--- src/rtl/histogram_control_param_if.sv ---
// Pixel-stream and bin-RAM signal bundle for histogram_control_param.
// master = controller side, slave = pixel source plus bin RAM.
interface histogram_control_param_if #(
   parameter int unsigned PIXEL_WIDTH = 8,
   parameter int unsigned BIN_BITS    = 8,
   parameter int unsigned COUNT_WIDTH = 16
);
   logic                   pixel_valid;
   logic [PIXEL_WIDTH-1:0] pixel_data;
   logic                   pixel_ready;
   logic                   input_memory_read_finished;
   logic                   bin_rd_en;
   logic [BIN_BITS-1:0]    bin_rd_addr;
   logic [COUNT_WIDTH-1:0] bin_rd_data;
   logic                   bin_wr_en;
   logic [BIN_BITS-1:0]    bin_wr_addr;
   logic [COUNT_WIDTH-1:0] bin_wr_data;

   modport master (
      input  pixel_valid, pixel_data, input_memory_read_finished, bin_rd_data,
      output pixel_ready, bin_rd_en, bin_rd_addr, bin_wr_en, bin_wr_addr, bin_wr_data
   );

   modport slave (
      output pixel_valid, pixel_data, input_memory_read_finished, bin_rd_data,
      input  pixel_ready, bin_rd_en, bin_rd_addr, bin_wr_en, bin_wr_addr, bin_wr_data
   );
endinterface

--- src/rtl/histogram_control_param.sv ---
// Histogram pass sequencer: clears the bin RAM, accumulates a pixel stream with a
// two-stage read-modify-write pipeline (same-bin forwarding), then reports completion.
module histogram_control_param #(
   parameter int unsigned PIXEL_WIDTH  = 8,
   parameter int unsigned BIN_BITS     = 8,
   parameter int unsigned COUNT_WIDTH  = 16,
   parameter bit          SATURATE     = 1'b1,
   parameter int unsigned PIXCNT_WIDTH = 20
) (
   input  logic                    clock,
   input  logic                    reset,
   input  logic                    start_histogram,
   histogram_control_param_if.master bus,
   output logic                    busy,
   output logic                    all_pixel_written,
   output logic                    histogram_done,
   output logic [PIXCNT_WIDTH-1:0] pixel_count
);
   localparam int unsigned SHIFT = PIXEL_WIDTH - BIN_BITS;

   typedef enum logic [2:0] {S_IDLE, S_CLEAR, S_ACCUM, S_DRAIN, S_DONE} state_t;

   state_t                 state, state_nxt;
   logic                   fin_q;
   logic [BIN_BITS-1:0]    clr_addr;
   logic                   s2_valid;
   logic [BIN_BITS-1:0]    s2_bin;
   logic                   fwd_valid;
   logic [BIN_BITS-1:0]    fwd_bin;
   logic [COUNT_WIDTH-1:0] fwd_val;

   logic                   launch_c;
   logic                   accept_c;
   logic [BIN_BITS-1:0]    pix_bin_c;
   logic [COUNT_WIDTH-1:0] base_c;
   logic [COUNT_WIDTH-1:0] new_c;

   // Next-state decode
   always_comb begin
      state_nxt = state;
      launch_c  = 1'b0;
      unique case (state)
         S_IDLE:  if (start_histogram) begin launch_c = 1'b1; state_nxt = S_CLEAR; end
         S_CLEAR: if (clr_addr == '1) state_nxt = S_ACCUM;
         S_ACCUM: if (bus.input_memory_read_finished || fin_q) state_nxt = S_DRAIN;
         S_DRAIN: state_nxt = S_DONE;
         S_DONE:  if (start_histogram) begin launch_c = 1'b1; state_nxt = S_CLEAR; end
         default: state_nxt = S_IDLE;
      endcase
   end

   // Stage 1 accept/read and stage 2 increment with forwarding of the previous write
   always_comb begin
      accept_c  = bus.pixel_valid && bus.pixel_ready;
      pix_bin_c = BIN_BITS'(bus.pixel_data >> SHIFT);
      base_c    = (fwd_valid && (fwd_bin == s2_bin)) ? fwd_val : bus.bin_rd_data;
      new_c     = (SATURATE && (&base_c)) ? base_c : base_c + COUNT_WIDTH'(1);

      bus.bin_rd_en   = accept_c;
      bus.bin_rd_addr = accept_c ? pix_bin_c : '0;
      bus.bin_wr_en   = 1'b0;
      bus.bin_wr_addr = '0;
      bus.bin_wr_data = '0;
      if (state == S_CLEAR) begin
         bus.bin_wr_en   = 1'b1;
         bus.bin_wr_addr = clr_addr;
      end else if (s2_valid) begin
         bus.bin_wr_en   = 1'b1;
         bus.bin_wr_addr = s2_bin;
         bus.bin_wr_data = new_c;
      end
   end

   always_ff @(posedge clock or negedge reset) begin
      if (!reset) begin
         state             <= S_IDLE;
         busy              <= 1'b0;
         all_pixel_written <= 1'b0;
         histogram_done    <= 1'b0;
         bus.pixel_ready   <= 1'b0;
         pixel_count       <= '0;
         fin_q             <= 1'b0;
         clr_addr          <= '0;
         s2_valid          <= 1'b0;
         s2_bin            <= '0;
         fwd_valid         <= 1'b0;
         fwd_bin           <= '0;
         fwd_val           <= '0;
      end else begin
         state             <= state_nxt;
         busy              <= (state_nxt == S_CLEAR) || (state_nxt == S_ACCUM) ||
                              (state_nxt == S_DRAIN);
         all_pixel_written <= (state_nxt == S_DONE);
         histogram_done    <= (state_nxt == S_DONE) && (state != S_DONE);
         bus.pixel_ready   <= (state_nxt == S_ACCUM);

         if (launch_c) begin
            pixel_count <= '0;
            fin_q       <= 1'b0;
            clr_addr    <= '0;
         end else begin
            if (state == S_CLEAR) clr_addr <= clr_addr + BIN_BITS'(1);
            if (accept_c && (pixel_count != '1)) pixel_count <= pixel_count + PIXCNT_WIDTH'(1);
            if ((state == S_ACCUM) && bus.input_memory_read_finished) fin_q <= 1'b1;
         end

         s2_valid <= accept_c;
         if (accept_c) s2_bin <= pix_bin_c;
         fwd_valid <= s2_valid;
         fwd_bin   <= s2_bin;
         fwd_val   <= new_c;
      end
   end
endmodule

--- src/flat_wrapper.sv ---
// flat-port wrapper written by rule: the top's interface ports become plain ports
module histogram_control_param_flat 
#(
   parameter int unsigned PIXEL_WIDTH  = 8,
   parameter int unsigned BIN_BITS     = 8,
   parameter int unsigned COUNT_WIDTH  = 16,
   parameter bit          SATURATE     = 1'b1,
   parameter int unsigned PIXCNT_WIDTH = 20
)
  (clock, reset, start_histogram, busy, all_pixel_written, histogram_done, pixel_count, bus_pixel_valid, bus_pixel_data, bus_input_memory_read_finished, bus_bin_rd_data, bus_pixel_ready, bus_bin_rd_en, bus_bin_rd_addr, bus_bin_wr_en, bus_bin_wr_addr, bus_bin_wr_data);
  histogram_control_param_if #(.PIXEL_WIDTH(PIXEL_WIDTH), .BIN_BITS(BIN_BITS), .COUNT_WIDTH(COUNT_WIDTH)) bus_i ();
  input  logic clock;
  input  logic reset;
  input  logic start_histogram;
  output logic busy;
  output logic all_pixel_written;
  output logic histogram_done;
  output logic [PIXCNT_WIDTH-1:0] pixel_count;
  input wire logic [$bits(bus_i.pixel_valid)-1:0] bus_pixel_valid;
  input wire logic [$bits(bus_i.pixel_data)-1:0] bus_pixel_data;
  input wire logic [$bits(bus_i.input_memory_read_finished)-1:0] bus_input_memory_read_finished;
  input wire logic [$bits(bus_i.bin_rd_data)-1:0] bus_bin_rd_data;
  output wire logic [$bits(bus_i.pixel_ready)-1:0] bus_pixel_ready;
  output wire logic [$bits(bus_i.bin_rd_en)-1:0] bus_bin_rd_en;
  output wire logic [$bits(bus_i.bin_rd_addr)-1:0] bus_bin_rd_addr;
  output wire logic [$bits(bus_i.bin_wr_en)-1:0] bus_bin_wr_en;
  output wire logic [$bits(bus_i.bin_wr_addr)-1:0] bus_bin_wr_addr;
  output wire logic [$bits(bus_i.bin_wr_data)-1:0] bus_bin_wr_data;
  assign bus_i.pixel_valid = bus_pixel_valid;
  assign bus_i.pixel_data = bus_pixel_data;
  assign bus_i.input_memory_read_finished = bus_input_memory_read_finished;
  assign bus_i.bin_rd_data = bus_bin_rd_data;
  assign bus_pixel_ready = bus_i.pixel_ready;
  assign bus_bin_rd_en = bus_i.bin_rd_en;
  assign bus_bin_rd_addr = bus_i.bin_rd_addr;
  assign bus_bin_wr_en = bus_i.bin_wr_en;
  assign bus_bin_wr_addr = bus_i.bin_wr_addr;
  assign bus_bin_wr_data = bus_i.bin_wr_data;
  histogram_control_param #(.PIXEL_WIDTH(PIXEL_WIDTH), .BIN_BITS(BIN_BITS), .COUNT_WIDTH(COUNT_WIDTH), .SATURATE(SATURATE), .PIXCNT_WIDTH(PIXCNT_WIDTH)) u_core (.clock(clock), .reset(reset), .start_histogram(start_histogram), .bus(bus_i), .busy(busy), .all_pixel_written(all_pixel_written), .histogram_done(histogram_done), .pixel_count(pixel_count));
endmodule
--- config.mk ---
export PLATFORM = asap7
export DESIGN_NAME = histogram_control_param_flat
export DESIGN_NICKNAME = d
export VERILOG_FILES = /design/src/rtl/histogram_control_param_if.sv /design/src/rtl/histogram_control_param.sv /design/src/flat_wrapper.sv
export SDC_FILE = /design/constraint.sdc
export NUM_CORES = 1
export LEC_CHECK = 0
export ABC_AREA = 1
export BUFFER_PORTS_ARGS = -buffer_cell BUFx3_ASAP7_75t_R
export CORE_MARGIN = 2.5
export CORE_UTILIZATION = 40
export CORNER = WC
export CTS_CLUSTER_DIAMETER = 25
export CTS_CLUSTER_SIZE = 12
export DETAILED_ROUTE_END_ITERATION = 7
export PLACE_DENSITY_LB_ADDON = 0.3
export REMOVE_ABC_BUFFERS = 1
export SLEW_MARGIN = 15
export SYNTH_ARGS = -nofsm -noshare
export SYNTH_HDL_FRONTEND = slang
export SYNTH_SLANG_ARGS = --single-unit
--- constraint.sdc ---
# times in ps, capacitances in fF
create_clock -name clock -period 695 [get_ports clock]
set_clock_uncertainty 15 [all_clocks]
set_input_delay 0 -clock clock [delete_from_list [all_inputs] [get_ports clock]]
set_output_delay 0 -clock clock [all_outputs]
set_load 5 [all_outputs]
--- asap7_excerpts/config.mk ---
# Excerpt of asap7/config.mk
# A value set with ?= is a default, which the design's own settings replace.
export DONT_USE_CELLS          = *x1p*_ASAP7* *xp*_ASAP7*
export DONT_USE_CELLS          += SDF* ICG*
export IO_PLACER_H             ?= M4
export IO_PLACER_V             ?= M5
export PLACE_DENSITY ?= 0.60
export MIN_ROUTING_LAYER       ?= M2
export MIN_CLK_ROUTING_LAYER   ?= M4
export MAX_ROUTING_LAYER       ?= M7
--- asap7_excerpts/tech.lef ---
# Excerpt of asap7/lef/asap7_tech_1x_201209.lef
LAYER M1
  TYPE ROUTING ;
  DIRECTION VERTICAL ;
  PITCH 0.036 ;
  WIDTH 0.018 ;
END M1
LAYER M2
  TYPE ROUTING ;
  DIRECTION HORIZONTAL ;
  WIDTH 0.018 ;
  PITCH 0.045 0.036 ;
END M2
LAYER M3
  TYPE ROUTING ;
  DIRECTION VERTICAL ;
  PITCH 0.036 ;
  WIDTH 0.018 ;
END M3
LAYER M4
  TYPE ROUTING ;
  DIRECTION HORIZONTAL ;
  PITCH 0.048 ;
  WIDTH 0.024 ;
END M4
LAYER M5
  TYPE ROUTING ;
  DIRECTION VERTICAL ;
  PITCH 0.048 ;
  WIDTH 0.024 ;
END M5
LAYER M6
  TYPE ROUTING ;
  DIRECTION HORIZONTAL ;
  PITCH 0.064 ;
  WIDTH 0.032 ;
END M6
LAYER M7
  TYPE ROUTING ;
  DIRECTION VERTICAL ;
  PITCH 0.064 ;
  WIDTH 0.032 ;
  TYPE ROUTING ;
  DIRECTION VERTICAL ;
END M7
# Excerpt of asap7/lef/asap7sc7p5t_28_R_1x_220121a.lef
SITE asap7sc7p5t
  CLASS CORE ;
  SIZE 0.054 BY 0.270 ;
END asap7sc7p5t
--- asap7_excerpts/setRC.tcl ---
# Excerpt of asap7/setRC.tcl
# Resistance in kohm and capacitance in fF, per um of wire. Final timing uses extracted values instead.
set_layer_rc -layer M2 -resistance 4.62311E-02 -capacitance 1.84542E-01
set_layer_rc -layer M3 -resistance 3.63251E-02 -capacitance 1.53955E-01
set_layer_rc -layer M4 -resistance 2.03083E-02 -capacitance 1.89434E-01
set_layer_rc -layer M5 -resistance 1.93005E-02 -capacitance 1.71593E-01
set_layer_rc -layer M6 -resistance 1.18619E-02 -capacitance 1.76146E-01
set_layer_rc -layer M7 -resistance 1.25311E-02 -capacitance 1.47030E-01
set_wire_rc -signal -resistance 3.23151E-02 -capacitance 1.73323E-01
set_wire_rc -clock -resistance 5.13971E-02 -capacitance 1.44549E-01
--- asap7_excerpts/cells.lib ---
/* Parts of the Liberty data used for synthesis and timing (excerpt, values as in the source).
   Cells: for some kinds of gate, the type with the most instances after synthesis. Some cells of
   the worst setup path after synthesis are included. Some of that path's arcs have their delay
   table, with only the index points near the path's slews and loads. Further tables are examples,
   with their first few index points only. Units and nominal conditions, the same in each file, are
   given once. Everything else is left out. */
/* asap7/lib/NLDM/asap7sc7p5t_INVBUF_RVT_SS_nldm_220122.lib.gz */
library (asap7sc7p5t_INVBUF_RVT_SS_nldm_211120) {
  delay_model : table_lookup;
  capacitive_load_unit (1,ff);
  leakage_power_unit : "1pW";
  time_unit : "1ps";
  voltage_unit : "1V";
  nom_temperature : 100;
  nom_voltage : 0.63;
  operating_conditions (PVT_0P63V_100C) {
    process : 1;
    temperature : 100;
    voltage : 0.63;
  }
  cell (INVx1_ASAP7_75t_R) {
    area : 0.04374;
    leakage_power () {
      value : 707.158;
    }
    pin (Y) {
      direction : output;
      function : "!A";
      max_capacitance : 46.08;
    }
    pin (A) {
      direction : input;
      capacitance : 0.578766;
    }
  }
}
/* asap7/lib/NLDM/asap7sc7p5t_OA_RVT_SS_nldm_211120.lib.gz */
library (asap7sc7p5t_OA_RVT_SS_nldm_211120) {
  lu_table_template (delay_template_7x7_x1) {
    variable_1 : input_net_transition;
    variable_2 : total_output_net_capacitance;
  }
  cell (OAI21x1_ASAP7_75t_R) {
    area : 0.11664;
    leakage_power () {
      value : 1909.21;
    }
    pin (Y) {
      direction : output;
      function : "(!A1 * !A2) + (!B)";
      max_capacitance : 46.08;
      timing () {
        related_pin : "A2";
        timing_sense : negative_unate;
        timing_type : combinational;
        cell_fall (delay_template_7x7_x1) {
          index_1 ("10, 20");
          index_2 ("2.88, 5.76");
          values ( \
            "21.8697, 34.47", \
            "24.5321, 37.1609" \
          );
        }
      }
    }
    pin (A1) {
      direction : input;
      capacitance : 1.02824;
    }
    pin (A2) {
      direction : input;
      capacitance : 0.874367;
    }
    pin (B) {
      direction : input;
      capacitance : 1.16756;
    }
  }
}
/* asap7/lib/NLDM/asap7sc7p5t_SEQ_RVT_SS_nldm_220123.lib */
library (asap7sc7p5t_SEQ_RVT_SS_nldm_220123) {
  lu_table_template (delay_template_7x7) {
    variable_1 : input_net_transition;
    variable_2 : total_output_net_capacitance;
  }
  power_lut_template (passive_power_template_7x1) {
    variable_1 : input_transition_time;
  }
  cell (DFFASRHQNx1_ASAP7_75t_R) {
    area : 0.37908;
    leakage_power () {
      value : 4004.39;
    }
    pin (QN) {
      direction : output;
      function : "IQN";
      max_capacitance : 46.08;
      timing () {
        related_pin : "CLK";
        timing_sense : non_unate;
        timing_type : rising_edge;
        cell_fall (delay_template_7x7) {
          index_1 ("5, 10");
          index_2 ("0.72, 1.44");
          values ( \
            "80.3453, 89.6984", \
            "82.1774, 91.5516" \
          );
        }
      }
    }
    pin (CLK) {
      direction : input;
      capacitance : 0.433982;
      internal_power () {
        when : "(!D * !RESETN * !SETN * !QN)";
        rise_power (passive_power_template_7x1) {
          index_1 ("5, 10");
          values ( \
            "0.212268, 0.210696" \
          );
        }
      }
    }
    pin (D) {
      direction : input;
      capacitance : 0.527811;
    }
    pin (RESETN) {
      direction : input;
      capacitance : 0.704025;
    }
    pin (SETN) {
      direction : input;
      capacitance : 1.02641;
    }
    ff (IQN,IQNN) {
      clear : "!SETN";
      clocked_on : "CLK";
      next_state : "!D";
      preset : "!RESETN";
    }
  }
}
/* asap7/lib/NLDM/asap7sc7p5t_SIMPLE_RVT_SS_nldm_211120.lib.gz */
library (asap7sc7p5t_SIMPLE_RVT_SS_nldm_211120) {
  lu_table_template (delay_template_7x7_x1) {
    variable_1 : input_net_transition;
    variable_2 : total_output_net_capacitance;
  }
  cell (NAND2x1_ASAP7_75t_R) {
    area : 0.08748;
    leakage_power () {
      value : 1019.9;
    }
    pin (Y) {
      direction : output;
      function : "(!A) + (!B)";
      max_capacitance : 46.08;
    }
    pin (A) {
      direction : input;
      capacitance : 0.924899;
    }
    pin (B) {
      direction : input;
      capacitance : 0.924444;
    }
  }
  cell (NAND2x2_ASAP7_75t_R) {
    area : 0.1458;
    pin (Y) {
      direction : output;
      function : "(!A) + (!B)";
      max_capacitance : 92.16;
      timing () {
        related_pin : "B";
        timing_sense : negative_unate;
        timing_type : combinational;
        cell_rise (delay_template_7x7_x1) {
          index_1 ("10, 20, 40, 80");
          index_2 ("1.44, 2.88, 5.76");
          values ( \
            "14.2328, 19.1879, 28.5666", \
            "17.7064, 22.496, 32.0957", \
            "23.2688, 29.5775, 39.4848", \
            "31.0298, 39.5017, 52.8463" \
          );
        }
      }
    }
    pin (A) {
      direction : input;
      capacitance : 1.79122;
    }
    pin (B) {
      direction : input;
      capacitance : 1.91095;
    }
  }
  cell (NOR2x1_ASAP7_75t_R) {
    area : 0.08748;
    leakage_power () {
      value : 1352.53;
    }
    pin (Y) {
      direction : output;
      function : "(!A * !B)";
      max_capacitance : 46.08;
    }
    pin (A) {
      direction : input;
      capacitance : 0.940205;
    }
    pin (B) {
      direction : input;
      capacitance : 0.955654;
    }
  }
  cell (NOR2x2_ASAP7_75t_R) {
    area : 0.1458;
    pin (Y) {
      direction : output;
      function : "(!A * !B)";
      max_capacitance : 92.16;
      timing () {
        related_pin : "A";
        timing_sense : negative_unate;
        timing_type : combinational;
        cell_fall (delay_template_7x7_x1) {
          index_1 ("20, 40, 80");
          index_2 ("1.44, 2.88, 5.76");
          values ( \
            "17.3394, 21.0261, 28.1682", \
            "23.4837, 28.217, 35.8655", \
            "32.3433, 38.6908, 49.063" \
          );
        }
      }
    }
    pin (A) {
      direction : input;
      capacitance : 1.81013;
    }
    pin (B) {
      direction : input;
      capacitance : 1.92722;
    }
  }
}
* Cells and area after synthesis, for the excerpt's cell types *
cells by type
  cell type         number  area (um2)
  INVx1             70      3.062
  DFFASRHQNx1       69      26.157
  OAI21x1           54      6.299
  NAND2x1           44      3.849
  NOR2x1            28      2.449
  NAND2x2           15      2.187
  NOR2x2            5       0.729
  other types (26)  170     19.989
  all cells         455     64.721

* Slew, load and delay along the worst setup path after synthesis *
No wires, ideal clock.

launch
  path kind = register to output
  clock arrival at the launching flip-flop = 0.0 ps

arcs
  cell type    pins       transitions   input slew (ps)  fanout  load capacitance (fF)  arc delay (ps)
  DFFASRHQNx1  CLK to QN  rise to fall  0.0              2       1.43                   87.7
  XOR2x2       A to Y     fall to rise  44.7             1       1.76                   61.0
  NOR2x2       A to Y     rise to fall  22.2             1       1.73                   18.8
  NAND2x2      A to Y     fall to rise  18.6             8       11.04                  51.0
  INVx5        A to Y     rise to fall  89.0             2       2.80                   22.0
  NAND2x2      A to Y     fall to rise  24.3             6       6.55                   38.6
  BUFx12f      A to Y     rise to rise  57.9             10      8.74                   39.1
  OAI21x1      A2 to Y    rise to fall  19.2             4       4.22                   30.2
  NAND2x2      B to Y     fall to rise  48.4             2       2.84                   31.5
  NOR2x2       B to Y     rise to fall  36.8             1       1.91                   21.6
  NAND2x2      B to Y     fall to rise  22.8             6       5.36                   31.8
  NOR2x2       A to Y     rise to fall  52.0             2       5.34                   38.6
  INVx8        A to Y     fall to rise  41.7             10      15.43                  30.3
  BUFx12f      A to Y     rise to rise  38.0             10      11.65                  36.3
  AOI21x1      A1 to Y    rise to fall  21.8             1       5.00                   35.5

end of the path
  data arrival time = 573.9 ps
  required time = 680.0 ps
  slack = 106.1 ps

==> key figures <==
Drt
  • Post-DR wirelength/cell: 1.86 µm
  • Vias after detailed routing: around 4,900
  • Remaining antenna violation count: 0
  • Drt drc: 0
  • Pre-Repair DR Iteration Count: 4
  • Initial DRC count: 70
  • Drt via density: 5.94
  • Final wirelength: 1.54 mm

Yosys
  • Synth Instances: approximately 460
  • Cell variety after synth: 33
  • Post-synthesis sequential area ratio: 40.4%
  • Synthesized cell area: 64.7 µm²
  • YS warnings: 1
  • Syn_area_per_cell: around 0.14 µm²
  • #FFs+latches synth: 69

Floorplanning
  • Io pins: 87
  • Starting density of the core: between 40 and 50%
  • Die Ht: between 15 and 20 µm
  • Site row count: between 40 and 50
  • Core area: 157 µm²
  • Die area: between 300 and 400 µm²
  • Die W: roughly 18 µm

Power
  • Power Internal: approximately 150 µW
  • Maximum VDD drop: roughly 0.87 mV
  • Flop pwr share: between 30% and 40%
  • Logic pwr share: a little over a third
  • Pwr per Cell Area: between 2000 and 3000 nW/µm²
  • Power, Total: 230 µW
  • Sw Share: a little over a third
  • Clock power frac: 29.2%
  • Net Sw Power: between 80 and 90 µW
  • Leak Pwr: about 1.1 µW

Global routing
  • Largest net degree at the start of global routing: 40
  • First-pass GRT wire length: approximately 2.4 mm
  • Vias in the first global route: between 4,000 and 5,000
  • Grt ovf: 0
  • All-Layer GR Usage: 5.92%

Cells and area
  • Fill cell count: about 840
  • Utilization after layout: about 56%
  • Layout area overhead: 36.6%
  • Register area: between 20 and 30 µm²
  • Nets: 760
  • Share of layout cells above drive strength 1: 42.3%
  • Final cell count without fillers: approximately 830
  • ANT cells: 0
  • Area of the multi-input gates: 33.6 µm²

Placement
  • Inst Count DP: 694
  • Worst slack at placement: 29.4 ps
  • DP HPWL: roughly 1.1 mm
  • # port buffers: 86
  • GP Congestion: 0.541

Timing
  • RSZ-0062 raised after global routing: yes
  • Sum Neg Setup Slack: 0 ps
  • Final min period: 682 ps
  • Fmax: ~1.5 GHz
  • Final hold viol count: 0
  • Slew headroom: 35.9%
  • Final worst setup slack: ~13 ps
  • Worst slew pin tran: 205 ps
  • Pins Over Slew Limit: 0
  • Fin crit share: 98.1%
  • Final Setup Violations: 0

Worst setup path
  • WP data required: between 600 and 700 ps
  • Crit Path Class: flop to primary output
  • Arr. time, crit path: 667 ps
  • CP endpoint kind: primary output
  • CP max FO: 6
  • CP Launch Type: flop

CTS
  • Total clock buffers created by CTS: 9
  • Worst-Skew Late Latency: between 90 and 100 ps
  • Worst-path clk slew: 35 ps
  • CTS Buffer Depth: 2
  • CTS HTree Levels: 3
  • Clk root buf: BUFx4
  • Sink Count: 69
  • TritonCTS clock tree: done

Job
  • Max-cap viol count: 0

Min path
  • Hold Path Class: input pin to flop

Run status
  • Status: completed
[power groups by stage]
stage | sequential (µW) | clock [µW] | combinational [µW]
floorplan | 83.4 | 0 | 53.0
global placement | 84.0 | 0 | 72.0
detailed placement | 84.3 | 0 | 72.5
CTS | 82.3 | 68.1 | 79.1
global route | 82.9 | 71.3 | 84.1
finish | 82.3 | 67.1 | 80.1
[registers in the layout (all words and copies together) (netlist names)]
| register | count |
|---|---|
| u_core.busy | 1 |
| u_core.histogram_done | 1 |
| u_core.fin_q | 1 |
| u_core.all_pixel_written | 1 |
| u_core.fwd_valid | 1 |
| u_core.fwd_bin | 8 |
| u_core.fwd_val | 16 |
| u_core.s2_bin | 8 |
| u_core.state | 2 |
| u_core.bus.pixel_ready | 1 |
| u_core.clr_addr | 8 |
| u_core.pixel_count | 20 |
| u_core.s2_valid | 1 |
[metrics by stage]
stage / hold slack, ps / cell area [µm²]
after detailed placement: 24.2 / 76.8
after global placement: 23.4 / 76.8
after floorplan: -43.2 / 65.9
after CTS: 1.91 / 86.4
after global routing: 3.57 / 88.4
final: 6.11 / 88.4
[worst paths after layout]
kind / from / endpoint / slack, ps / cells past startpoint
setup / recovery: u_core.s2_bin[2] / bus_bin_wr_data[0] / 13 / 15
hold / removal: start_histogram / u_core.all_pixel_written / 6 / 6
setup reg to reg: u_core.s2_bin[0] / u_core.fwd_val[6] / 52 / 15
hold reg to reg: u_core.s2_bin[5] / u_core.fwd_bin[5] / 70 / 1
max in group asynchronous: reset / u_core.clr_addr[4] / 587 / 5
min in group asynchronous: reset / u_core.clr_addr[3] / 11 / 6
[what timing repair did]
| action | 4_1_cts | 5_1_grt |
|---|---|---|
| setup buffers | 21 | 21 |
| pin swaps | 20 | 24 |
| hold buffers | 72 | 0 |
| setup endpoints to repair | 16 | 15 |
| endpoints found under the hold margin | 68 | 0 |
| cloned | 3 | 0 |
[metal layers]
layer,up-vias,share of wire (%),GRT usage (%),wire length (µm)
M7,-,0,0,0
M3,232,52,12.7,803
M1,1933,-,-,-
M6,0,0,0,0
M5,0,2.9,1.64,44
M2,2693,35,11.8,543
M4,59,9.7,2.48,149
[cell usage after synthesis]
cell type / instances / area, µm²
NAND2x1: 44 / 3.85
NOR2x2: 5 / 0.729
AND2x4: 5 / 0.729
XNOR2x2: 6 / 0.962
AOI21x1: 15 / 1.75
OAI21x1: 54 / 6.30
NAND2x2: 15 / 2.19
OR3x1: 12 / 1.05
INVx8: 1 / 0.146
BUFx12f: 3 / 0.787
XOR2x2: 17 / 2.73
NOR3x1: 1 / 0.160
AND3x1: 24 / 2.10
INVx1: 70 / 3.06
AND4x1: 2 / 0.204
BUFx6f: 1 / 0.146
AOI211x1: 2 / 0.350
INVx5: 1 / 0.102
OA211x2: 2 / 0.233
XNOR2x1: 1 / 0.175
OR2x2: 2 / 0.175
OA21x2: 6 / 0.612
AO21x1: 13 / 1.14
BUFx2: 12 / 0.875
OAI22x1: 2 / 0.292
AND2x2: 15 / 1.31
NOR2x1: 28 / 2.45
AO22x1: 5 / 0.656
OR2x4: 1 / 0.117
TIEHIx1: 1 / 0.0437
OR4x1: 1 / 0.102
DFFASRHQNx1: 69 / 26.2
NAND3x1: 19 / 3.05
[layout make-up]
cell class,instances,area share [%]
repair buffers,211,19.9
clock inverters,2,0.181
clock buffers,14,1.86
well taps,92,3.03
repair inverters,2,0.198
tie cells,69,3.41
multi-input cells,297,38.0
flip-flops and latches,69,29.6
inverters,72,3.78
[cell usage in the layout, fill, tap and decap left out, types with 17 or more instances in the layout]
master	Yosys	final
NAND3x1	19	19
TIEHIx1	1	69
NAND2x1	44	41
DFFASRHQNx1	69	69
AND3x1	24	24
NOR2x1	28	27
BUFx2	12	112
XOR2x2	17	17
NAND2x2	15	18
OAI21x1	54	54
INVx1	70	68
BUFx3	0	89
[worst max-delay path: stages, from the launching register on]
cell and delay, ps:
DFFASRHQNx1 103, XOR2x2 62, NOR2x2 19, NAND2x2 31, INVx5 17, NAND2x2 28, BUFx6f 37, OAI21x1 30
NAND2x1 37, NOR2x2 30, NAND2x2 26, NOR2x2 41, INVx8 29, NAND2x2 18, AND2x4 29, BUFx6f 29
[cells by family (layout without fill, tap and decap cells)]
logic type,Yosys count,after routing,share of synthesized area [%]
DFF,69,69,40.4
buffers and inverters,88,301,7.91
and+or+nand+nor,174,174,28.1
AOI/OAI and AO/OA,99,99,17.5
xor gates and xnor gates,24,24,5.97
other,1,69,0.0676
Note: power is estimated with default switching activity, not from simulation.
